Note: the PDK is modified. The flow below ran on ASAP7 with modified .lib files, in which the cells' delays, pin capacitances and power were randomly rescaled. The results are therefore not those of the original ASAP7. The other PDK files (.lef, .gds, wire RC) are unchanged.

File: config.mk
export PLATFORM = asap7
export DESIGN_NAME = arbitro_rr_c_flat
export DESIGN_NICKNAME = d
export VERILOG_FILES = /design/src/rtl/arbitro_rr_c_if.sv /design/src/rtl/arbitro_rr_c.sv /design/src/flat_wrapper.sv
export SDC_FILE = /design/constraint.sdc
export NUM_CORES = 1
export LEC_CHECK = 0
export BUFFER_PORTS_ARGS = -buffer_cell BUFx3_ASAP7_75t_R
export CORE_ASPECT_RATIO = 0.5
export CORE_MARGIN = 2
export CORE_UTILIZATION = 53
export CORNER = TC
export CTS_CLUSTER_DIAMETER = 8
export DETAILED_ROUTE_END_ITERATION = 8
export GPL_TIMING_DRIVEN = 0
export PLACE_DENSITY = 0.9
export SLEW_MARGIN = 10
export SYNTH_ARGS = -nofsm -noshare
export SYNTH_HDL_FRONTEND = slang
export SYNTH_SLANG_ARGS = --single-unit
export TC_NLDM_LIB_FILES = /design/modified/asap7sc7p5t_AO_RVT_TT_nldm_211120.lib /design/modified/asap7sc7p5t_INVBUF_RVT_TT_nldm_220122.lib /design/modified/asap7sc7p5t_OA_RVT_TT_nldm_211120.lib /design/modified/asap7sc7p5t_SIMPLE_RVT_TT_nldm_211120.lib /design/modified/asap7sc7p5t_SEQ_RVT_TT_nldm_220123.lib
export TNS_END_PERCENT = 10
File: constraint.sdc
# times in ps, capacitances in fF
create_clock -name clk -period 330 [get_ports clk]
set_input_delay 66 -clock clk [delete_from_list [all_inputs] [get_ports clk]]
set_output_delay 66 -clock clk [all_outputs]
set_load 5 [all_outputs]
File: src/rtl/arbitro_rr_c_if.sv
// Handshake bundle between the round-robin arbiter, its NF source FIFOs and the
// shared destination FIFO. The master side is the arbiter.
interface arbitro_rr_c_if #(
    parameter int NF = 4,
    parameter int DW = 8
) ();
    logic [NF-1:0]    fifo_empty;
    logic [NF-1:0]    valid_in;
    logic [NF*DW-1:0] data_in;
    logic             dest_almost_full;
    logic [NF:0]      error_in;
    logic [NF-1:0]    pop;
    logic             push_out;
    logic [DW-1:0]    data_out;

    modport master (
        input  fifo_empty, valid_in, data_in, dest_almost_full, error_in,
        output pop, push_out, data_out
    );

    modport slave (
        output fifo_empty, valid_in, data_in, dest_almost_full, error_in,
        input  pop, push_out, data_out
    );
endinterface

File: src/rtl/arbitro_rr_c.sv
// Round-robin pop scheduler: pops at most one of NF source FIFOs per cycle and
// forwards the returned word as a push into one shared destination FIFO.
module arbitro_rr_c #(
    parameter int         NF      = 4,
    parameter int         DW      = 8,
    parameter logic [3:0] UAF_DEF = 4'd6,
    parameter logic [3:0] UAE_DEF = 4'd2
) (
    input  logic           clk,
    input  logic           reset,
    input  logic           init,
    input  logic [3:0]     umbral_af_in,
    input  logic [3:0]     umbral_ae_in,
    arbitro_rr_c_if.master bus,
    output logic [3:0]     umbral_almost_full,
    output logic [3:0]     umbral_almost_empty,
    output logic [4:0]     estado,
    output logic           idle,
    output logic           error_out
);
    localparam int PW = $clog2(NF);

    typedef enum logic [4:0] {
        S_RESET  = 5'b00001,
        S_INIT   = 5'b00010,
        S_IDLE   = 5'b00100,
        S_ACTIVE = 5'b01000,
        S_ERROR  = 5'b10000
    } state_t;

    state_t        state, state_nxt;
    logic [PW-1:0] ptr, ptr_nxt;
    logic [PW:0]   cand, cand_p1;
    logic [NF-1:0] pop_c;
    logic          grant;
    logic          multi_valid;
    logic [DW-1:0] fwd_data;
    logic          push_q;
    logic [DW-1:0] data_q;

    // Grant search. Pops are withheld while reset is low so that nothing
    // popped during reset can reach the destination afterwards.
    always_comb begin
        // NOTE: every combinational output gets a default first, so no path
        // leaves it unassigned and no latch is inferred.
        grant   = 1'b0;
        pop_c   = '0;
        ptr_nxt = ptr;
        cand    = '0;
        cand_p1 = '0;
        if (state == S_ACTIVE && !bus.dest_almost_full && reset) begin
            for (int k = 0; k < NF; k++) begin
                cand = {1'b0, ptr} + (PW+1)'(k);
                if (cand >= (PW+1)'(NF)) cand = cand - (PW+1)'(NF);
                if (!grant && !bus.fifo_empty[cand[PW-1:0]]) begin
                    grant   = 1'b1;
                    pop_c   = NF'(1) << cand[PW-1:0];
                    cand_p1 = cand + (PW+1)'(1);
                    ptr_nxt = (cand_p1 == (PW+1)'(NF)) ? '0 : cand_p1[PW-1:0];
                end
            end
        end
    end

    // Lowest-index valid source wins the forwarding slot.
    always_comb begin
        fwd_data = '0;
        for (int i = NF - 1; i >= 0; i--) begin
            if (bus.valid_in[i]) fwd_data = bus.data_in[i*DW +: DW];
        end
    end

    assign multi_valid = (bus.valid_in & (bus.valid_in - NF'(1))) != '0;

    always_comb begin
        state_nxt = state;
        case (state)
            S_RESET:  state_nxt = S_INIT;
            S_INIT:   if (!init) state_nxt = S_IDLE;
            S_IDLE:   if (!(&bus.fifo_empty) && !bus.dest_almost_full) state_nxt = S_ACTIVE;
            S_ACTIVE: if (&bus.fifo_empty) state_nxt = S_IDLE;
            S_ERROR:  state_nxt = S_ERROR;
            default:  state_nxt = S_RESET;
        endcase
        // A reported error or a double-valid protocol violation overrides everything.
        if (state != S_RESET && ((|bus.error_in) || multi_valid)) state_nxt = S_ERROR;
    end

    always_ff @(posedge clk) begin
        // NOTE: registered state uses non-blocking assignments so every flop
        // samples the pre-edge values regardless of statement order.
        if (!reset) begin
            state               <= S_RESET;
            ptr                 <= '0;
            push_q              <= 1'b0;
            data_q              <= '0;
            umbral_almost_full  <= UAF_DEF;
            umbral_almost_empty <= UAE_DEF;
        end else begin
            state <= state_nxt;
            if (grant) ptr <= ptr_nxt;
            if (state == S_INIT && init) begin
                umbral_almost_full  <= umbral_af_in;
                umbral_almost_empty <= umbral_ae_in;
            end
            // Gate on the next state so push_out is low for every ERROR cycle.
            if (state_nxt == S_ERROR) begin
                push_q <= 1'b0;
            end else begin
                push_q <= |bus.valid_in;
                if (|bus.valid_in) data_q <= fwd_data;
            end
        end
    end

    assign bus.pop      = pop_c;
    assign bus.push_out = push_q;
    assign bus.data_out = data_q;
    assign estado       = state;
    assign idle         = (state == S_IDLE);
    assign error_out    = (state == S_ERROR);
endmodule
File: src/flat_wrapper.sv
// flat-port wrapper written by rule: the top's interface ports become plain ports
module arbitro_rr_c_flat 
#(
    parameter int         NF      = 4,
    parameter int         DW      = 8,
    parameter logic [3:0] UAF_DEF = 4'd6,
    parameter logic [3:0] UAE_DEF = 4'd2
)
  (clk, reset, init, umbral_af_in, umbral_ae_in, umbral_almost_full, umbral_almost_empty, estado, idle, error_out, bus_fifo_empty, bus_valid_in, bus_data_in, bus_dest_almost_full, bus_error_in, bus_pop, bus_push_out, bus_data_out);
  arbitro_rr_c_if #(.NF(NF), .DW(DW)) bus_i ();
  input  logic clk;
  input  logic reset;
  input  logic init;
  input  logic [3:0] umbral_af_in;
  input  logic [3:0] umbral_ae_in;
  output logic [3:0] umbral_almost_full;
  output logic [3:0] umbral_almost_empty;
  output logic [4:0] estado;
  output logic idle;
  output logic error_out;
  input wire logic [$bits(bus_i.fifo_empty)-1:0] bus_fifo_empty;
  input wire logic [$bits(bus_i.valid_in)-1:0] bus_valid_in;
  input wire logic [$bits(bus_i.data_in)-1:0] bus_data_in;
  input wire logic [$bits(bus_i.dest_almost_full)-1:0] bus_dest_almost_full;
  input wire logic [$bits(bus_i.error_in)-1:0] bus_error_in;
  output wire logic [$bits(bus_i.pop)-1:0] bus_pop;
  output wire logic [$bits(bus_i.push_out)-1:0] bus_push_out;
  output wire logic [$bits(bus_i.data_out)-1:0] bus_data_out;
  assign bus_i.fifo_empty = bus_fifo_empty;
  assign bus_i.valid_in = bus_valid_in;
  assign bus_i.data_in = bus_data_in;
  assign bus_i.dest_almost_full = bus_dest_almost_full;
  assign bus_i.error_in = bus_error_in;
  assign bus_pop = bus_i.pop;
  assign bus_push_out = bus_i.push_out;
  assign bus_data_out = bus_i.data_out;
  arbitro_rr_c #(.NF(NF), .DW(DW), .UAF_DEF(UAF_DEF), .UAE_DEF(UAE_DEF)) u_core (.clk(clk), .reset(reset), .init(init), .umbral_af_in(umbral_af_in), .umbral_ae_in(umbral_ae_in), .bus(bus_i), .umbral_almost_full(umbral_almost_full), .umbral_almost_empty(umbral_almost_empty), .estado(estado), .idle(idle), .error_out(error_out));
endmodule
File: asap7_excerpts/config.mk
# From asap7/config.mk (excerpt)
# A value set with ?= is a default, which the design's own settings replace.
export DONT_USE_CELLS          = *x1p*_ASAP7* *xp*_ASAP7*
export DONT_USE_CELLS          += SDF* ICG*
export PLACE_DENSITY ?= 0.60
export MIN_ROUTING_LAYER       ?= M2
export MIN_CLK_ROUTING_LAYER   ?= M4
export MAX_ROUTING_LAYER       ?= M7
File: asap7_excerpts/tech.lef
# From asap7/lef/asap7_tech_1x_201209.lef (excerpt)
LAYER M1
  TYPE ROUTING ;
  DIRECTION VERTICAL ;
  PITCH 0.036 ;
  WIDTH 0.018 ;
END M1
LAYER M2
  TYPE ROUTING ;
  DIRECTION HORIZONTAL ;
  WIDTH 0.018 ;
  PITCH 0.045 0.036 ;
END M2
LAYER M3
  TYPE ROUTING ;
  DIRECTION VERTICAL ;
  PITCH 0.036 ;
  WIDTH 0.018 ;
END M3
LAYER M4
  TYPE ROUTING ;
  DIRECTION HORIZONTAL ;
  PITCH 0.048 ;
  WIDTH 0.024 ;
END M4
LAYER M5
  TYPE ROUTING ;
  DIRECTION VERTICAL ;
  PITCH 0.048 ;
  WIDTH 0.024 ;
END M5
LAYER M6
  TYPE ROUTING ;
  DIRECTION HORIZONTAL ;
  PITCH 0.064 ;
  WIDTH 0.032 ;
END M6
LAYER M7
  TYPE ROUTING ;
  DIRECTION VERTICAL ;
  PITCH 0.064 ;
  WIDTH 0.032 ;
  TYPE ROUTING ;
  DIRECTION VERTICAL ;
END M7
# From asap7/lef/asap7sc7p5t_28_R_1x_220121a.lef (excerpt)
SITE asap7sc7p5t
  CLASS CORE ;
  SIZE 0.054 BY 0.270 ;
END asap7sc7p5t
File: asap7_excerpts/setRC.tcl
# From asap7/setRC.tcl (excerpt)
# kohm/um and fF/um, for estimates until the routed wires are extracted.
set_layer_rc -layer M2 -resistance 4.62311E-02 -capacitance 1.84542E-01
set_layer_rc -layer M3 -resistance 3.63251E-02 -capacitance 1.53955E-01
set_layer_rc -layer M4 -resistance 2.03083E-02 -capacitance 1.89434E-01
set_layer_rc -layer M5 -resistance 1.93005E-02 -capacitance 1.71593E-01
set_layer_rc -layer M6 -resistance 1.18619E-02 -capacitance 1.76146E-01
set_layer_rc -layer M7 -resistance 1.25311E-02 -capacitance 1.47030E-01
set_wire_rc -signal -resistance 3.23151E-02 -capacitance 1.73323E-01
set_wire_rc -clock -resistance 5.13971E-02 -capacitance 1.44549E-01
File: asap7_excerpts/modified/cells.lib
/* Modified .lib (not the original ASAP7 values) */
/* Excerpt of the modified library that the flow read. It holds, for a selection of cell families,
   the type with the most total area after synthesis (run 1). Some cells of the worst setup path
   after layout (run 1) are included. Some of that path's arcs have their delay table, with only the
   index points near the path's slews and loads. Of an arc's conditions, only those that set its
   delay on the path are kept. The other tables are samples, cut to their first index points. All
   files have the units and conditions of the first. Other cells, attributes and tables are omitted.
   */
/* /design/modified/asap7sc7p5t_AO_RVT_TT_nldm_211120.lib (modified) */
library (asap7sc7p5t_AO_RVT_TT_nldm_211120) {
  delay_model : table_lookup;
  capacitive_load_unit (1,ff);
  leakage_power_unit : "1pW";
  time_unit : "1ps";
  voltage_unit : "1V";
  input_threshold_pct_fall : 50;
  input_threshold_pct_rise : 50;
  nom_voltage : 0.7;
  output_threshold_pct_fall : 50;
  output_threshold_pct_rise : 50;
  slew_lower_threshold_pct_fall : 10;
  slew_lower_threshold_pct_rise : 10;
  slew_upper_threshold_pct_fall : 90;
  slew_upper_threshold_pct_rise : 90;
  lu_table_template (delay_template_7x7_x1) {
    variable_1 : input_net_transition;
    variable_2 : total_output_net_capacitance;
  }
  power_lut_template (power_template_7x7_x1) {
    variable_1 : input_transition_time;
    variable_2 : total_output_net_capacitance;
  }
  cell (AO21x1_ASAP7_75t_R) {
    area : 0.08748;
    leakage_power () {
      value : 81.2931;
    }
    pin (Y) {
      direction : output;
      function : "(A1 * A2) + (B)";
      timing () {
        related_pin : "A1";
        timing_sense : positive_unate;
        timing_type : combinational;
        cell_rise (delay_template_7x7_x1) {
          index_1 ("5, 10");
          index_2 ("0.72, 1.44");
          values ( \
            "12.6214, 15.0986", \
            "13.46, 15.9361" \
          );
        }
      }
      internal_power () {
        related_pin : "B";
        when : "(!A1 * !A2)";
        rise_power (power_template_7x7_x1) {
          index_1 ("5, 10");
          index_2 ("0.72, 1.44");
          values ( \
            "0.11219, 0.11669", \
            "0.107572, 0.111818" \
          );
        }
      }
    }
    pin (A1) {
      direction : input;
      capacitance : 0.556025;
    }
    pin (A2) {
      direction : input;
      capacitance : 0.57002;
    }
    pin (B) {
      direction : input;
      capacitance : 0.570737;
    }
  }
}
/* /design/modified/asap7sc7p5t_INVBUF_RVT_TT_nldm_220122.lib (modified) */
library (asap7sc7p5t_INVBUF_RVT_TT_nldm_211120) {
  lu_table_template (delay_template_7x7_x1) {
    variable_1 : input_net_transition;
    variable_2 : total_output_net_capacitance;
  }
  cell (BUFx2_ASAP7_75t_R) {
    area : 0.0729;
    leakage_power () {
      value : 87.3126;
    }
    pin (Y) {
      direction : output;
      function : "A";
      timing () {
        related_pin : "A";
        timing_sense : positive_unate;
        timing_type : combinational;
        cell_rise (delay_template_7x7_x1) {
          index_1 ("5, 10");
          index_2 ("1.44, 2.88");
          values ( \
            "14.7396, 17.6254", \
            "16.2869, 19.112" \
          );
        }
      }
    }
    pin (A) {
      direction : input;
      capacitance : 0.635792;
    }
  }
  cell (BUFx3_ASAP7_75t_R) {
    area : 0.08748;
    pin (Y) {
      direction : output;
      function : "A";
      timing () {
        related_pin : "A";
        timing_sense : positive_unate;
        timing_type : combinational;
        cell_rise (delay_template_7x7_x1) {
          index_1 ("5, 10, 20");
          index_2 ("1.44, 2.88, 5.76");
          values ( \
            "13.1889, 15.259, 18.8893", \
            "14.7129, 16.7727, 20.4007", \
            "17.5434, 19.5827, 23.1865" \
          );
        }
      }
    }
    pin (A) {
      direction : input;
      capacitance : 0.749212;
    }
  }
  cell (INVx1_ASAP7_75t_R) {
    area : 0.04374;
    leakage_power () {
      value : 34.788;
    }
    pin (Y) {
      direction : output;
      function : "!A";
      timing () {
        related_pin : "A";
        timing_sense : negative_unate;
        timing_type : combinational;
        cell_rise (delay_template_7x7_x1) {
          index_1 ("5, 10, 20");
          index_2 ("0.72, 1.44, 2.88");
          values ( \
            "6.56179, 9.34919, 14.7967", \
            "8.26439, 11.0351, 16.4473", \
            "11.0135, 14.5052, 20.1064" \
          );
        }
      }
    }
    pin (A) {
      direction : input;
      capacitance : 0.526939;
    }
  }
}
/* /design/modified/asap7sc7p5t_OA_RVT_TT_nldm_211120.lib (modified) */
library (asap7sc7p5t_OA_RVT_TT_nldm_211120) {
  lu_table_template (delay_template_7x7_x1) {
    variable_1 : input_net_transition;
    variable_2 : total_output_net_capacitance;
  }
  cell (OA211x2_ASAP7_75t_R) {
    area : 0.11664;
    pin (Y) {
      direction : output;
      function : "(A1 * B * C) + (A2 * B * C)";
      timing () {
        related_pin : "C";
        timing_sense : positive_unate;
        timing_type : combinational;
        when : "(A1 * !A2 * B)";
        cell_rise (delay_template_7x7_x1) {
          index_1 ("10, 20, 40");
          index_2 ("1.44, 2.88, 5.76");
          values ( \
            "20.6578, 23.6898, 28.7401", \
            "22.0156, 25.0411, 30.09", \
            "24.3821, 27.4191, 32.4955" \
          );
        }
      }
    }
    pin (A1) {
      direction : input;
      capacitance : 0.439283;
    }
    pin (A2) {
      direction : input;
      capacitance : 0.465217;
    }
    pin (B) {
      direction : input;
      capacitance : 0.354431;
    }
    pin (C) {
      direction : input;
      capacitance : 0.364009;
    }
  }
  cell (OA222x2_ASAP7_75t_R) {
    area : 0.17496;
    leakage_power () {
      value : 156.383;
    }
    pin (Y) {
      direction : output;
      function : "(A1 * B1 * C1) + (A1 * B1 * C2) + (A1 * B2 * C1) + (A1 * B2 * C2) + (A2 * B1 * C1) + (A2 * B1 * C2) + (A2 * B2 * C1) + (A2 * B2 * C2)";
    }
    pin (A1) {
      direction : input;
      capacitance : 0.530164;
    }
    pin (A2) {
      direction : input;
      capacitance : 0.490887;
    }
    pin (B1) {
      direction : input;
      capacitance : 0.490137;
    }
    pin (B2) {
      direction : input;
      capacitance : 0.449021;
    }
    pin (C1) {
      direction : input;
      capacitance : 0.493634;
    }
    pin (C2) {
      direction : input;
      capacitance : 0.463668;
    }
  }
}
/* /design/modified/asap7sc7p5t_SIMPLE_RVT_TT_nldm_211120.lib (modified) */
library (asap7sc7p5t_SIMPLE_RVT_TT_nldm_211120) {
  lu_table_template (delay_template_7x7_x1) {
    variable_1 : input_net_transition;
    variable_2 : total_output_net_capacitance;
  }
  power_lut_template (power_template_7x7_x1) {
    variable_1 : input_transition_time;
    variable_2 : total_output_net_capacitance;
  }
  cell (AND2x2_ASAP7_75t_R) {
    area : 0.08748;
    leakage_power () {
      value : 161.769;
    }
    pin (Y) {
      direction : output;
      function : "(A * B)";
      internal_power () {
        related_pin : "B";
        rise_power (power_template_7x7_x1) {
          index_1 ("5, 10, 20");
          index_2 ("1.44, 2.88, 5.76");
          values ( \
            "0.232879, 0.243422, 0.254218", \
            "0.228381, 0.238808, 0.249851", \
            "0.220279, 0.22633, 0.235961" \
          );
        }
      }
    }
    pin (A) {
      direction : input;
      capacitance : 0.396327;
    }
    pin (B) {
      direction : input;
      capacitance : 0.431584;
    }
  }
  cell (AND5x1_ASAP7_75t_R) {
    area : 0.11664;
    pin (Y) {
      direction : output;
      function : "(A * B * C * D * E)";
      timing () {
        related_pin : "E";
        timing_sense : positive_unate;
        timing_type : combinational;
        cell_rise (delay_template_7x7_x1) {
          index_1 ("10, 20");
          index_2 ("5.76, 11.52");
          values ( \
            "54.839, 75.792", \
            "56.2555, 77.2015" \
          );
        }
      }
    }
    pin (A) {
      direction : input;
      capacitance : 0.422672;
    }
    pin (B) {
      direction : input;
      capacitance : 0.383483;
    }
    pin (C) {
      direction : input;
      capacitance : 0.382722;
    }
    pin (D) {
      direction : input;
      capacitance : 0.383902;
    }
    pin (E) {
      direction : input;
      capacitance : 0.41412;
    }
  }
  cell (NAND2x1_ASAP7_75t_R) {
    area : 0.08748;
    leakage_power () {
      value : 90.3231;
    }
    pin (Y) {
      direction : output;
      function : "(!A) + (!B)";
      timing () {
        related_pin : "A";
        timing_sense : negative_unate;
        timing_type : combinational;
        cell_rise (delay_template_7x7_x1) {
          index_1 ("5, 10, 20");
          index_2 ("0.72, 1.44, 2.88");
          values ( \
            "6.33003, 8.13819, 11.6649", \
            "7.37642, 9.24394, 12.7589", \
            "9.60793, 11.4402, 14.9987" \
          );
        }
      }
    }
    pin (A) {
      direction : input;
      capacitance : 1.0892;
    }
    pin (B) {
      direction : input;
      capacitance : 1.08936;
    }
  }
  cell (NOR2x1_ASAP7_75t_R) {
    area : 0.08748;
    leakage_power () {
      value : 41.852;
    }
    pin (Y) {
      direction : output;
      function : "(!A * !B)";
      timing () {
        related_pin : "A";
        timing_sense : negative_unate;
        timing_type : combinational;
        cell_rise (delay_template_7x7_x1) {
          index_1 ("5, 10, 20");
          index_2 ("0.72, 1.44");
          values ( \
            "9.11622, 11.872", \
            "10.5931, 13.3707", \
            "12.938, 16.0287" \
          );
        }
      }
    }
    pin (A) {
      direction : input;
      capacitance : 1.1816;
    }
    pin (B) {
      direction : input;
      capacitance : 1.20027;
    }
  }
  cell (OR3x1_ASAP7_75t_R) {
    area : 0.08748;
    leakage_power () {
      value : 66.187;
    }
    pin (Y) {
      direction : output;
      function : "(A) + (B) + (C)";
      timing () {
        related_pin : "A";
        timing_sense : positive_unate;
        timing_type : combinational;
        cell_rise (delay_template_7x7_x1) {
          index_1 ("5, 10");
          index_2 ("0.72, 1.44, 2.88");
          values ( \
            "11.0429, 13.5829, 18.41", \
            "12.4337, 14.969, 19.8036" \
          );
        }
      }
    }
    pin (A) {
      direction : input;
      capacitance : 0.550103;
    }
    pin (B) {
      direction : input;
      capacitance : 0.514348;
    }
    pin (C) {
      direction : input;
      capacitance : 0.514614;
    }
  }
  cell (XNOR2x1_ASAP7_75t_R) {
    area : 0.17496;
    leakage_power () {
      value : 116.174;
    }
    pin (Y) {
      direction : output;
      function : "(A * B) + (!A * !B)";
      timing () {
        related_pin : "A";
        timing_sense : positive_unate;
        timing_type : combinational;
        when : "B";
        cell_rise (delay_template_7x7_x1) {
          index_1 ("5, 10");
          index_2 ("0.72, 1.44, 2.88");
          values ( \
            "21.1569, 23.542, 27.3477", \
            "22.7326, 25.0127, 28.906" \
          );
        }
      }
    }
    pin (A) {
      direction : input;
      capacitance : 1.42839;
    }
    pin (B) {
      direction : input;
      capacitance : 1.42537;
    }
  }
}
/* /design/modified/asap7sc7p5t_SEQ_RVT_TT_nldm_220123.lib (modified) */
library (asap7sc7p5t_SEQ_RVT_TT_nldm_220123) {
  lu_table_template (delay_template_7x7) {
    variable_1 : input_net_transition;
    variable_2 : total_output_net_capacitance;
  }
  power_lut_template (passive_power_template_7x1) {
    variable_1 : input_transition_time;
  }
  cell (DFFHQNx1_ASAP7_75t_R) {
    area : 0.2916;
    leakage_power () {
      value : 199.871;
    }
    pin (QN) {
      direction : output;
      function : "IQN";
      timing () {
        related_pin : "CLK";
        timing_sense : non_unate;
        timing_type : rising_edge;
        cell_rise (delay_template_7x7) {
          index_1 ("10, 20, 40, 80");
          index_2 ("2.88, 5.76, 11.52");
          values ( \
            "57.1279, 69.5022, 91.4826", \
            "60.1585, 72.534, 94.514", \
            "65.1886, 77.56, 99.5528", \
            "72.1012, 84.4767, 106.465" \
          );
        }
      }
    }
    pin (CLK) {
      direction : input;
      capacitance : 0.460494;
      internal_power () {
        when : "(!D * !QN)";
        fall_power (passive_power_template_7x1) {
          index_1 ("5, 10");
          values ( \
            "0.585314, 0.581813" \
          );
        }
      }
    }
    pin (D) {
      direction : input;
      capacitance : 0.542057;
    }
    ff (IQN,IQNN) {
      clocked_on : "CLK";
      next_state : "!D";
    }
  }
}
(results with the modified .lib)
== Word level (Yosys, flattened, before mapping) ==
Index checks and enable logic that the tools add are counted.
Word-level totals
  word-level logic and storage cells: 115
  output and inout port bits: 28
  register bits after elaboration: 24
  input bits: 57
Cells by class
  order comparisons: 8
  equality and inequality tests: 12
  $add $sub $neg: 12
  multiplexer cells: 46
  shift operators: 4
  bitwise operators: 3
  reductions and logical operators: 24
Operator list (count)
  $mux W8: 4
  $pmux W5 S5: 1
  $mux W3: 8
  $mux W4: 5
  $mux W5: 4
  $mux W2: 8
  $shl A1 B2 Y4 const A: 4
  $add A3 B1 Y3 const B: 4
  $eq A3 B3 Y1 const B: 4
  $lt A2 B3 Y1 const B: 4
  $mux W1: 12
  $eq A5 B5 Y1 const B: 2
  $ge A3 B3 Y1 const B: 3
  $sub A3 B3 Y3 const B: 3
  $bmux W1 S2: 4
  $logic_and A1 B1 Y1: 8
  $logic_not A1 Y1: 8
  $add A2 B2 Y3 const B: 2
  $eq A5 B1 Y1 const B: 1
  $eq A5 B2 Y1 const B: 1
  $eq A5 B3 Y1 const B: 1
  $eq A5 B4 Y1 const B: 1
  $ne A5 B1 Y1 const B: 1
  $reduce_or A5 Y1: 1
  other kinds (14): 15

== Longest topological paths before layout ==
Gate-level depths: netlist (run 1).
  word-level depth: 21
  mapped depth: 8
  mapped depth without buffers: 6

== Worst setup path after synthesis (run 1) ==
OpenSTA, ideal clock, no wires.
  kind: register -> output
  start point: reg u_core.state[0] (netlist: u_core.estado[0])
  end point: out bus_pop[1]
  data arrival time: 174.6 ps
  data required time: 264.0 ps
  stages on the path, launching flop included: 4
  slack: 89.4 ps
  buffers on the path: 0
  cell sequence: DFFHQNx1 -> AND2x2 -> AND5x1 -> AND4x1
Between the ends
  longest elaborated chain between the ends: 4
Ends and longest elaborated chain
  start: declaration: RTL line arbitro_rr_c.sv:31  | state_t state, state_nxt;
  start signal: assignment: RTL line arbitro_rr_c.sv:100  | state <= state_nxt;
  $eq A5 B4 Y1: RTL line arbitro_rr_c.sv:51  | if (state == S_ACTIVE && !bus.dest_almost_full && reset) begin
  $logic_and A1 B1 Y1 (2 in a row): RTL line arbitro_rr_c.sv:51
  $mux W4: RTL line arbitro_rr_c.sv:51
  end: declaration: RTL line flat_wrapper.sv:26  | output wire logic [$bits(bus_i.pop)-1:0] bus_pop;
No other way between the ends.

== Worst setup path after layout (run 1) ==
  start point: reg u_core.state[0] (netlist: u_core.estado[0])
  end point: out bus_pop[3]
Same word-level chain as after synthesis.

== Cells and area after synthesis (run 1), for the excerpt's cell types ==
Cells by type
  DFFHQNx1: count 24, area of all instances 6.998 um2
  AO21x1: count 21, area of all instances 1.837 um2
  AND2x2: count 17, area of all instances 1.487 um2
  INVx1: count 34, area of all instances 1.487 um2
  OA222x2: count 8, area of all instances 1.400 um2
  BUFx2: count 17, area of all instances 1.239 um2
  NOR2x1: count 12, area of all instances 1.050 um2
  OA211x2: count 7, area of all instances 0.816 um2
  NAND2x1: count 9, area of all instances 0.787 um2
  OR3x1: count 4, area of all instances 0.350 um2
  XNOR2x1: count 1, area of all instances 0.175 um2
  AND5x1: count 1, area of all instances 0.117 um2
  BUFx3: count 1, area of all instances 0.087 um2
  types not in the excerpt (15): count 64, area of all instances 7.042 um2
  total: count 220, area of all instances 24.873 um2

== Slew, load and delay along the final worst setup path (run 1) ==
With extracted wires. A load is pins plus wire; the timer also models wire resistance, so a delay can differ from the table's value at that load.
Start of the path
  kind: register -> output
  launch clock arrival: 42.6 ps
Arc by arc
  DFFHQNx1: arc CLK->QN, edge in and out rise->rise, wire delay to the input 0.0 ps, input slew 34.9 ps, fanout 6, output load 3.75 fF, cell delay 67.6 ps
  AND2x2: arc B->Y, edge in and out rise->rise, wire delay to the input 0.1 ps, input slew 42.2 ps, fanout 4, output load 2.29 fF, cell delay 28.2 ps
  AND5x1: arc E->Y, edge in and out rise->rise, wire delay to the input 0.1 ps, input slew 14.5 ps, fanout 5, output load 3.65 fF, cell delay 47.7 ps
  OA211x2: arc C->Y, edge in and out rise->rise, wire delay to the input 0.3 ps, input slew 37.2 ps, fanout 1, output load 0.71 fF, cell delay 22.5 ps
  BUFx2: arc A->Y, edge in and out rise->rise, wire delay to the input 0.1 ps, input slew 8.6 ps, fanout 1, output load 0.84 fF, cell delay 14.7 ps
  BUFx3: arc A->Y, edge in and out rise->rise, wire delay to the input 0.1 ps, input slew 6.9 ps, fanout 1, output load 5.17 fF, cell delay 18.4 ps
End of the path
  data arrival time: 242.8 ps
  data required time: 264.0 ps
  slack: 21.2 ps

(results with the modified .lib)
==> tab_implementation.tex, run 1 <==
\begin{tabular}{lr}
\hline
Metric & Value \\
\hline
\multicolumn{2}{l}{\textbf{Clock tree}} \\
Gates resized, CTS repair & 0 \\
Insertion delay of the later-clocked pin in the worst-skew pair & approximately 43 ps \\
CTS tree & done \\
Total number of clock tree sinks & 24 \\
Total clock buffers created by CTS & 3 \\
Post-CTS setup-driven buffer insertion count & 0 \\
Max Root-Sink Buffers & 2 \\
Number of hold buffers added after CTS & 0 \\
CTS Root Cell & BUFx2\_ASAP7\_75t\_R \\
H-tree Lvls & 1 \\
Clock-pin slew reported for the worst setup and hold paths after clock tree synthesis & between 30 and 40 ps \\
\multicolumn{2}{l}{\textbf{STA}} \\
Unrepaired setup endpoints after global routing & false \\
Worst hold slack across all endpoints & 39.8 ps \\
Count of final setup violators & 0 \\
Crit path time final & between 300 and 400 ps \\
Final total negative setup slack & 0 ps \\
Hold Fails Final Rpt & 0 \\
Post-route clock period utilization & 0.936 \\
Fin. max-slew vios & 0 \\
Clk\_skew & 3.93 ps \\
Achievable Freq & 3.24 GHz \\
Tightest slew margin relative to the limit & 0.789 \\
Transition time of the tightest slew-check pin & roughly 67 ps \\
\multicolumn{2}{l}{\textbf{Synthesis}} \\
Area share of the largest cell type after synthesis & 0.281 \\
Number of storage elements in the synthesis netlist & 24 \\
Number of instances in the synthesized netlist & 220 \\
Simple logic cell fraction of the synthesized area & 0.277 \\
Most used flip-flop cell after synthesis & DFFHQNx1\_ASAP7\_75t\_R \\
Fraction of the mapped netlist area in compound gates & 0.300 \\
Number of distinct library cell variants in the gate-level netlist after synthesis & 28 \\
Number of nets produced by synthesis & 277 \\
Proportion of register bits with asynchronous set or reset after synthesis & 0 \\
Area contributors post-synth & DFFHQNx1\_ASAP7\_75t\_R (28\%), AO21x1\_ASAP7\_75t\_R (7.4\%), AND2x2\_ASAP7\_75t\_R (6.0\%) \\
Mean post-synth cell area & $\sim$0.11 um2 \\
Yosys top cell by area & DFFHQNx1\_ASAP7\_75t\_R \\
Main combinational cell family by area after synthesis & compound AO/OA/AOI/OAI gates \\
Area share of fa/ha/maj cells after synthesis & 0 \\
Fraction of synthesized cell area in xor and xnor cells & 0.0135 \\
Cell Area, Synth & 24.9 um2 \\
Yosys warning count & 1 \\
Portion of the post-synthesis area used by sequential elements & 0.281 \\
\multicolumn{2}{l}{\textbf{Global routing}} \\
Number of global-route vias before repair & approximately 2.2k \\
First-pass GRT wire length & about 1.0 mm \\
Largest net degree at the start of global routing & 15 \\
Total overflow reported by the global router & 0 \\
GRT Resource Usage Total & 0.0638 \\
\multicolumn{2}{l}{\textbf{Worst setup path}} \\
Kind of end point of the critical path & primary output \\
Top cell family by delay on the critical path & simple AND/OR/NAND/NOR gates \\
CP Launch Type & flop \\
Critical path start-end classification & reg -> out \\
CP arrival & 243 ps \\
Highest cell delay on the worst timing path & a little under 70 ps \\
Number of buffer and inverter stages on the critical path & 2 \\
Worst-path maximum fanout & 6 \\
Required time worst endpoint & 264 ps \\
Master of the slowest instance on the critical path & DFFHQNx1\_ASAP7\_75t\_R \\
CP cell instances & AND2x2 > AND5x1 > OA211x2 > BUFx2 > BUFx3 \\
\multicolumn{2}{l}{\textbf{Final layout}} \\
Final layout net count & 366 \\
FF+latch area & between 6 and 7 um2 \\
Antenna cells & 0 \\
FILL cells & 255 \\
Share of final-layout standard cells stronger than drive strength 1 & 0.519 \\
Layout overhead on the synthesized area & 34.8\% \\
Area of the multi-input gates & around 15 um2 \\
\multicolumn{2}{l}{\textbf{Drt}} \\
Iteration count of the initial detailed-routing pass & 4 \\
DRC violations left & 0 \\
DR WL/cell & roughly 1.9 um \\
Final WL & between 600 and 700 um \\
Count of nets left with antenna violations after detail routing & 0 \\
Number of DRC markers after the initial detailed-route iteration & 47 \\
Per-cell via count in the routed design & 6.51 \\
Vias & 2226 \\
\multicolumn{2}{l}{\textbf{Floorplanning}} \\
Std-Cell Core Area & 44.1 um2 \\
Area of the die & 121 um2 \\
Std cell rows & 17 \\
Top Ports & between 80 and 90 \\
Effective utilization at floorplan & 0.564 \\
Height of the chip & just under 9 um \\
Horizontal extent of the die & 13.7 um \\
\multicolumn{2}{l}{\textbf{Placed design}} \\
Number of port buffers & 84 \\
GPL Wtd Cong & 0.558 \\
Estimated wirelength of the detail-placed design & 562 um \\
\multicolumn{2}{l}{\textbf{Pwr}} \\
Worst voltage drop across the vdd grid & roughly 2400 uV \\
Leakage dissipation & 25.7 nW \\
PD cells & 6250 nW/um2 \\
\multicolumn{2}{l}{\textbf{Run}} \\
Max cap viols & 0 \\
\multicolumn{2}{l}{\textbf{Outcome}} \\
Run status & completed \\
\multicolumn{2}{l}{\textbf{Hold path}} \\
Hold Crit Class & in -> reg \\
\hline
\end{tabular}
==> path summary, 6_finish.rpt <==
path                            slack, ps  depth (start not counted)                            to                    startpoint
worst max-delay path                   21                          5                    bus_pop[3]              u_core.estado[0]
worst min-delay path                   40                          4  u_core.umbral_almost_full[1]               umbral_af_in[1]
worst max register to register         84                          6                 u_core.ptr[0]                 u_core.ptr[0]
worst min register to register         52                          2  u_core.umbral_almost_full[1]  u_core.umbral_almost_full[1]
==> synth_stat cells, drive strengths merged (3+ instances only) <==
library cell / number
AO21: 21
NOR2: 12
NAND2: 9
OA222: 8
AND4: 9
OR2: 3
AO22: 11
OR3: 4
AND3: 14
BUF: 19
OA211: 7
AND2: 18
OAI21: 4
INV: 36
OA21: 12
DFFHQN: 24
==> routing by layer <==
layer	share of wire	up-vias	routed length, um	GRT usage
M7	0	-	0	0
M6	0	0	0	0
M5	0.063	0	40	0.0251
M4	0.17	45	108	0.0578
M3	0.45	140	286	0.130
M2	0.31	1106	198	0.101
M1	-	935	-	-
==> cells in the final DEF (no fill, tap or decap) <==
cell type	n
OR4x1_ASAP7_75t_R	2
XNOR2x1_ASAP7_75t_R	1
BUFx3_ASAP7_75t_R	85
AND3x4_ASAP7_75t_R	1
BUFx12f_ASAP7_75t_R	1
OA22x2_ASAP7_75t_R	1
AND2x2_ASAP7_75t_R	17
AO22x1_ASAP7_75t_R	11
NAND2x1_ASAP7_75t_R	9
INVx4_ASAP7_75t_R	1
DFFHQNx1_ASAP7_75t_R	24
BUFx2_ASAP7_75t_R	20
OA21x2_ASAP7_75t_R	12
AOI21x1_ASAP7_75t_R	1
OAI21x1_ASAP7_75t_R	4
AND5x1_ASAP7_75t_R	1
AO21x1_ASAP7_75t_R	21
XOR2x2_ASAP7_75t_R	1
AND2x4_ASAP7_75t_R	1
OR2x2_ASAP7_75t_R	3
OA211x2_ASAP7_75t_R	7
OR5x1_ASAP7_75t_R	2
OR3x1_ASAP7_75t_R	4
OA222x2_ASAP7_75t_R	8
INVx1_ASAP7_75t_R	34
AND4x1_ASAP7_75t_R	9
INVx2_ASAP7_75t_R	2
NOR2x1_ASAP7_75t_R	12
AND3x1_ASAP7_75t_R	13
==> layout make-up <==
type                    instances  area share
clock buffers                   3     0.00652
repair buffers                 84       0.219
inverters                      36      0.0478
multi-input cells             141       0.438
clock inverters                 1     0.00261
well taps                      34      0.0296
plain buffers                  19      0.0474
flip-flops and latches         24       0.209
==> registers in the layout, indices dropped and copies added, names as in the netlist <==
register and flops:
u_core.estado 5, u_core.bus.data_out 8, u_core.umbral_almost_full 4, u_core.umbral_almost_empty 4, u_core.ptr 2, u_core.bus.push_out 1
==> where the power goes <==
part	switching, mW	internal, mW	leakage (nW)
Combinational	0.0288	0.0467	20.9
Sequential	0.00246	0.0919	4.61
Clock	0.0268	0.0128	0.201
==> through the flow <==
stage               power [mW]  utilization  area [um2]  instances  setup slack (ps)
floorplan                0.145            -        24.9        220              89.4
global placement         0.173        0.753        33.2        338              68.1
detailed placement       0.174        0.753        33.2        338              66.9
CTS                      0.211        0.760        33.5        342              19.6
global route             0.216        0.760        33.5        342              12.9
finish                   0.210        0.760        33.5        342              21.2
==> tightest hold or removal path, cell delays in order <==
cell and delay, ps:
BUFx3_ASAP7_75t_R 12, NOR2x1_ASAP7_75t_R 9, AO21x1_ASAP7_75t_R 11, NAND2x1_ASAP7_75t_R 4
==> logic make-up after synthesis <==
group / Yosys count
AO/OA/AOI/OAI: 65
XOR/XNOR: 2
buffers and inverters: 55
flip-flops: 24
AND/OR/NAND/NOR: 74
(Power assumes the default switching activity.)
==> run 2: changes to the inputs <==
Settings changed: MAX_ROUTING_LAYER set to M5.
(results with the modified .lib)
==> tab_implementation.tex, run 2 (synthesis gave the netlist of run 1 again) <==
\begin{tabular}{lr}
\hline
Metric & Value \\
\hline
\multicolumn{2}{l}{\textbf{Global routing}} \\
M2 Resource Use GR & 0.107 (+0.00643) \\
Busiest layer in global routing & M3 \\
Number of global-route vias before repair & 2247 (+0.90\%) \\
First-pass GRT wire length & 1.02 mm (-0.39\%) \\
GR Layer Usage M3 & 0.127 (-0.00256) \\
Routing usage on M4 & 0.0534 (-0.00447) \\
Largest net degree at the start of global routing & 15 (unchanged) \\
Total overflow reported by the global router & 0 (unchanged) \\
GRT Resource Usage Total & 0.0833 (+0.0195) \\
\multicolumn{2}{l}{\textbf{Pwr}} \\
Leakage dissipation & 25.7 nW (unchanged) \\
Worst voltage drop across the vdd grid & 2420 uV (+0.59\%) \\
Total power consumption of the routed design & 210 uW (+0.12\%) \\
PD cells & 6260 nW/um2 (+0.12\%) \\
\multicolumn{2}{l}{\textbf{STA}} \\
Achievable Freq & 3.23 GHz (-0.12\%) \\
Post-route clock period utilization & 0.937 (+0.00116) \\
Clk\_skew & 3.81 ps (-0.116 ps) \\
Fin. max-slew vios & 0 (unchanged) \\
Final total negative setup slack & 0 ps (unchanged) \\
Transition time of the tightest slew-check pin & 66.7 ps (-0.700 ps) \\
Post-route setup slack & 20.8 ps (-0.384 ps) \\
Tightest slew margin relative to the limit & 0.792 (+0.00219) \\
Hold Fails Final Rpt & 0 (unchanged) \\
Count of final setup violators & 0 (unchanged) \\
Unrepaired setup endpoints after global routing & false \\
Crit path time final & 309 ps (+0.384 ps) \\
\multicolumn{2}{l}{\textbf{Worst setup path}} \\
CP arrival & 243 ps (about the same) \\
Highest cell delay on the worst timing path & 68 ps (about the same) \\
Required time worst endpoint & 264 ps (about the same) \\
CP Launch Type & flop \\
Master of the slowest instance on the critical path & DFFHQNx1\_ASAP7\_75t\_R \\
Worst-path maximum fanout & 6 (unchanged) \\
Critical path start-end classification & reg -> out \\
CP cell instances & AND2x2 > AND5x1 > OA211x2 > BUFx2 > BUFx3 \\
Kind of end point of the critical path & primary output \\
\multicolumn{2}{l}{\textbf{Final layout}} \\
Most frequent cells in the layout & BUFx3\_ASAP7\_75t\_R (85), INVx1\_ASAP7\_75t\_R (34), DFFHQNx1\_ASAP7\_75t\_R (24) \\
Final layout net count & 366 (unchanged) \\
Number of flip-flops under the largest register name & 8 (unchanged) \\
Share of final-layout standard cells stronger than drive strength 1 & 0.519 (unchanged) \\
Layout overhead on the synthesized area & 34.8\% (unchanged) \\
Most common cell after layout, fill and taps aside & BUFx3\_ASAP7\_75t\_R \\
Antenna cells & 0 (unchanged) \\
Filler-free cell count of the finished design & 342 (unchanged) \\
\multicolumn{2}{l}{\textbf{Clock tree}} \\
Number of hold buffers added after CTS & 0 (unchanged) \\
Gates resized, CTS repair & 0 (unchanged) \\
Total number of clock tree sinks & 24 (unchanged) \\
H-tree Lvls & 1 (unchanged) \\
CTS Root Cell & BUFx2\_ASAP7\_75t\_R \\
CTS tree & done \\
Post-CTS setup-driven buffer insertion count & 0 (unchanged) \\
Max Root-Sink Buffers & 2 (unchanged) \\
Insertion delay of the later-clocked pin in the worst-skew pair & 44 ps (about the same) \\
Total clock buffers created by CTS & 3 (unchanged) \\
Clock-pin slew reported for the worst setup and hold paths after clock tree synthesis & 36 ps (about the same) \\
\multicolumn{2}{l}{\textbf{Drt}} \\
Final WL & 634 um (unchanged) \\
Number of DRC markers after the initial detailed-route iteration & 54 (+15\%) \\
DRC violations left & 0 (unchanged) \\
DR WL/cell & 1.85 um (unchanged) \\
Count of nets left with antenna violations after detail routing & 0 (unchanged) \\
Vias & 2227 (+0.045\%) \\
Iteration count of the initial detailed-routing pass & 4 (unchanged) \\
Per-cell via count in the routed design & 6.51 (about the same) \\
\multicolumn{2}{l}{\textbf{Floorplanning}} \\
Area of the die & 121 um2 (unchanged) \\
Std-Cell Core Area & 44.1 um2 (unchanged) \\
Height of the chip & 8.84 um (unchanged) \\
Effective utilization at floorplan & 0.564 (unchanged) \\
Std cell rows & 17 (unchanged) \\
Horizontal extent of the die & 13.7 um (unchanged) \\
Top Ports & 85 (unchanged) \\
\multicolumn{2}{l}{\textbf{Placed design}} \\
Number of port buffers & 84 (unchanged) \\
Worst setup slack after placement & 66.9 ps (-0.0632 ps) \\
GPL Wtd Cong & 0.621 (+11\%) \\
Cells after DPL & 338 (unchanged) \\
Estimated wirelength of the detail-placed design & 562 um (unchanged) \\
\multicolumn{2}{l}{\textbf{Hold path}} \\
Hold Crit Class & in -> reg \\
\multicolumn{2}{l}{\textbf{Run}} \\
Max cap viols & 0 (unchanged) \\
\multicolumn{2}{l}{\textbf{Outcome}} \\
Run status & completed \\
\hline
\end{tabular}
==> run 2: worst paths after layout <==
| path | startpoint | end | slack, ps | cells past startpoint |
|---|---|---|---|---|
| min reg2reg | u_core.umbral_almost_full[1] | u_core.umbral_almost_full[1] | 52 | 2 |
| min | umbral_af_in[1] | u_core.umbral_almost_full[1] | 39 | 4 |
| max | u_core.estado[0] | bus_pop[3] | 21 | 5 |
| max reg2reg | u_core.ptr[0] | u_core.ptr[0] | 85 | 6 |
==> run 2: report_power, final <==
group | leakage (nW) | total (mW) | switching (mW) | internal, mW
Sequential | 4.61 | 0.0944 | 0.00246 | 0.0919
Combinational | 20.9 | 0.0755 | 0.0287 | 0.0467
Clock | 0.201 | 0.0399 | 0.0271 | 0.0128
==> run 2: metrics by stage <==
step | area (um2) | utilization | hold slack, ps
3_3_place_gp | 33.2 | 0.753 | 52.7
5_1_grt | 33.5 | 0.760 | 35.6
2_1_floorplan | 24.9 | - | 51.6
6_report | 33.5 | 0.760 | 39.3
4_1_cts | 33.5 | 0.760 | 37.5
3_5_place_dp | 33.2 | 0.753 | 53.4
==> run 2: worst max-delay path: cells and delay by family, from the launching register on <==
family,cells,cell delay [ps]
buf+inv,2,33
simple gates,2,75
compound gates,1,22
flops,1,68
==> run 2: layout make-up <==
class / count / area, um2
buffer: 19 / 1.59
sequential: 24 / 7.00
clock buffer: 3 / 0.219
inverter: 36 / 1.60
timing repair buffer: 84 / 7.35
clock inverter: 1 / 0.0875
multi-input combinational: 141 / 14.7
tap: 34 / 0.991
fill: 255 / 10.6
==> run 2: metal layers <==
metal	share of wire	wire (um)	vias up
M2	0.32	204	1091
M3	0.44	281	153
M4	0.17	105	48
M1	-	-	935
M5	0.066	42	0
M7	0	0	-
M6	0	0	0
==> run 3: changes to the inputs <==
Settings changed: CORE_ASPECT_RATIO 0.5 to 1.75.
(results with the modified .lib)
==> tab_implementation.tex, run 3 (synthesis gave the netlist of run 1 again) <==
\begin{tabular}{lr}
\hline
Metric & Value \\
\hline
\multicolumn{2}{l}{\textbf{Worst setup path}} \\
Critical path start-end classification & reg -> out \\
Master of the slowest instance on the critical path & DFFHQNx1\_ASAP7\_75t\_R \\
Required time worst endpoint & 264 ps (about the same) \\
CP arrival & 244 ps (about the same) \\
Highest cell delay on the worst timing path & 68 ps (about the same) \\
Kind of end point of the critical path & primary output \\
Top cell family by delay on the critical path & simple AND/OR/NAND/NOR gates \\
Number of buffer and inverter stages on the critical path & 2 (unchanged) \\
CP Launch Type & flop \\
CP cell instances & AND2x2 > AND5x1 > OA211x2 > BUFx2 > BUFx3 \\
Worst-path maximum fanout & 6 (unchanged) \\
\multicolumn{2}{l}{\textbf{Placed design}} \\
GPL Wtd Cong & 0.601 (-3.2\%) \\
Number of port buffers & 84 (unchanged) \\
Estimated wirelength of the detail-placed design & 604 um (+7.4\%) \\
\multicolumn{2}{l}{\textbf{Drt}} \\
DRC violations left & 0 (unchanged) \\
Iteration count of the initial detailed-routing pass & 4 (unchanged) \\
Per-cell via count in the routed design & 5.93 (-8.9\%) \\
Number of DRC markers after the initial detailed-route iteration & 61 (+13\%) \\
DR WL/cell & 1.79 um (-3.3\%) \\
Vias & 2206 (-0.94\%) \\
Count of nets left with antenna violations after detail routing & 0 (unchanged) \\
Final WL & 667 um (+5.2\%) \\
\multicolumn{2}{l}{\textbf{STA}} \\
Hold Fails Final Rpt & 0 (unchanged) \\
Fin. max-slew vios & 0 (unchanged) \\
Final total negative setup slack & 0 ps (unchanged) \\
Post-route clock period utilization & 0.938 (about the same) \\
Clk\_skew & 3.61 ps (-0.194 ps) \\
Tightest slew margin relative to the limit & 0.789 (-0.00260) \\
Achievable Freq & 3.23 GHz (about the same) \\
Worst hold slack across all endpoints & 38.5 ps (-0.753 ps) \\
Count of final setup violators & 0 (unchanged) \\
Crit path time final & 309 ps (+0.279 ps) \\
Unrepaired setup endpoints after global routing & false \\
Transition time of the tightest slew-check pin & 67.5 ps (+0.833 ps) \\
\multicolumn{2}{l}{\textbf{Hold path}} \\
Hold Crit Class & in -> reg \\
\multicolumn{2}{l}{\textbf{Run}} \\
Max cap viols & 0 (unchanged) \\
\multicolumn{2}{l}{\textbf{Clock tree}} \\
Number of hold buffers added after CTS & 0 (unchanged) \\
Clock-pin slew reported for the worst setup and hold paths after clock tree synthesis & 37 ps (about the same) \\
CTS tree & done \\
Total clock buffers created by CTS & 3 (unchanged) \\
H-tree Lvls & 1 (unchanged) \\
Max Root-Sink Buffers & 2 (unchanged) \\
Total number of clock tree sinks & 24 (unchanged) \\
CTS Root Cell & BUFx2\_ASAP7\_75t\_R \\
Insertion delay of the later-clocked pin in the worst-skew pair & 43 ps (about the same) \\
Gates resized, CTS repair & 0 (unchanged) \\
Post-CTS setup-driven buffer insertion count & 0 (unchanged) \\
\multicolumn{2}{l}{\textbf{Final layout}} \\
Antenna cells & 0 (unchanged) \\
Final layout net count & 366 (unchanged) \\
Most frequent cells in the layout & BUFx3\_ASAP7\_75t\_R (85), INVx1\_ASAP7\_75t\_R (34), DFFHQNx1\_ASAP7\_75t\_R (24) \\
Number of flip-flops under the largest register name & 8 (unchanged) \\
Share of final-layout standard cells stronger than drive strength 1 & 0.519 (unchanged) \\
Most common cell after layout, fill and taps aside & BUFx3\_ASAP7\_75t\_R \\
FILL cells & 241 (-5.5\%) \\
Layout overhead on the synthesized area & 38.3\% \\
\multicolumn{2}{l}{\textbf{Pwr}} \\
Leakage dissipation & 25.7 nW (unchanged) \\
PD cells & 6100 nW/um2 (-2.6\%) \\
Worst voltage drop across the vdd grid & 2730 uV (+13\%) \\
\multicolumn{2}{l}{\textbf{Global routing}} \\
Number of global-route vias before repair & 2247 (unchanged) \\
First-pass GRT wire length & 1.06 mm (+3.1\%) \\
Total overflow reported by the global router & 0 (unchanged) \\
Largest net degree at the start of global routing & 15 (unchanged) \\
GRT Resource Usage Total & 0.0887 (+0.00539) \\
\multicolumn{2}{l}{\textbf{Floorplanning}} \\
Height of the chip & 13.1 um (+48\%) \\
Horizontal extent of the die & 9.18 um (-33\%) \\
Std cell rows & 32 (+15) \\
Std-Cell Core Area & 43.9 um2 (-0.59\%) \\
Effective utilization at floorplan & 0.567 (+0.00337) \\
Area of the die & 120 um2 (-0.97\%) \\
Top Ports & 85 (unchanged) \\
\multicolumn{2}{l}{\textbf{Outcome}} \\
Run status & completed \\
\hline
\end{tabular}
==> run 3: layout make-up <==
type | instances | area [um2] | share of cell area
Sequential cell | 24 | 7.00 | 0.203
Buffer | 19 | 1.59 | 0.0462
Inverter | 36 | 1.60 | 0.0466
Clock inverter | 1 | 0.0875 | 0.00254
Multi-Input combinational cell | 141 | 14.7 | 0.427
Tap cell | 64 | 1.87 | 0.0543
Clock buffer | 3 | 0.219 | 0.00636
Timing Repair Buffer | 84 | 7.35 | 0.214
==> run 3: per-stage QoR <==
stage | utilization | setup WS (ps) | power, mW | instances | area [um2]
after floorplan | - | 89.4 | 0.145 | 220 | 24.9
after global placement | 0.777 | 69.3 | 0.173 | 368 | 34.1
after detailed placement | 0.777 | 67.4 | 0.174 | 368 | 34.1
after CTS | 0.784 | 20.0 | 0.211 | 372 | 34.4
after global routing | 0.784 | 11.0 | 0.215 | 372 | 34.4
final | 0.784 | 20.5 | 0.210 | 372 | 34.4
==> run 3: routing by layer <==
metal,vias to the layer above,track usage,wire length (um),part of all wire
M4,35,0.0512,96,0.14
M1,935,-,-,-
M3,135,0.154,337,0.51
M5,0,0.0319,43,0.064
M7,-,-,0,0
M2,1101,0.0955,190,0.28
M6,0,-,0,0
==> run 3: power by group <==
part | internal [mW] | switching (mW) | total, mW
logic | 0.0467 | 0.0290 | 0.0758
clock network | 0.0128 | 0.0267 | 0.0395
registers | 0.0919 | 0.00260 | 0.0945
total | 0.151 | 0.0583 | 0.210
==> run 3: worst paths after layout <==
kind	start	end	slack, ps	cells after the start
worst min register to register	u_core.umbral_almost_full[2]	u_core.umbral_almost_full[2]	52	2
worst min-delay path	umbral_af_in[1]	u_core.umbral_almost_full[1]	39	4
worst max register to register	u_core.ptr[0]	u_core.ptr[0]	85	6
worst max-delay path	u_core.estado[0]	bus_pop[3]	21	5
==> run 3: worst reg2reg max path, delay by kind of cell, from the launching register on <==
| kind | cells | stage delay (ps) |
|---|---|---|
| flip-flops | 1 | 78 |
| buffers and inverters | 1 | 41 |
| XOR/XNOR | 1 | 23 |
| AND/OR/NAND/NOR | 4 | 96 |
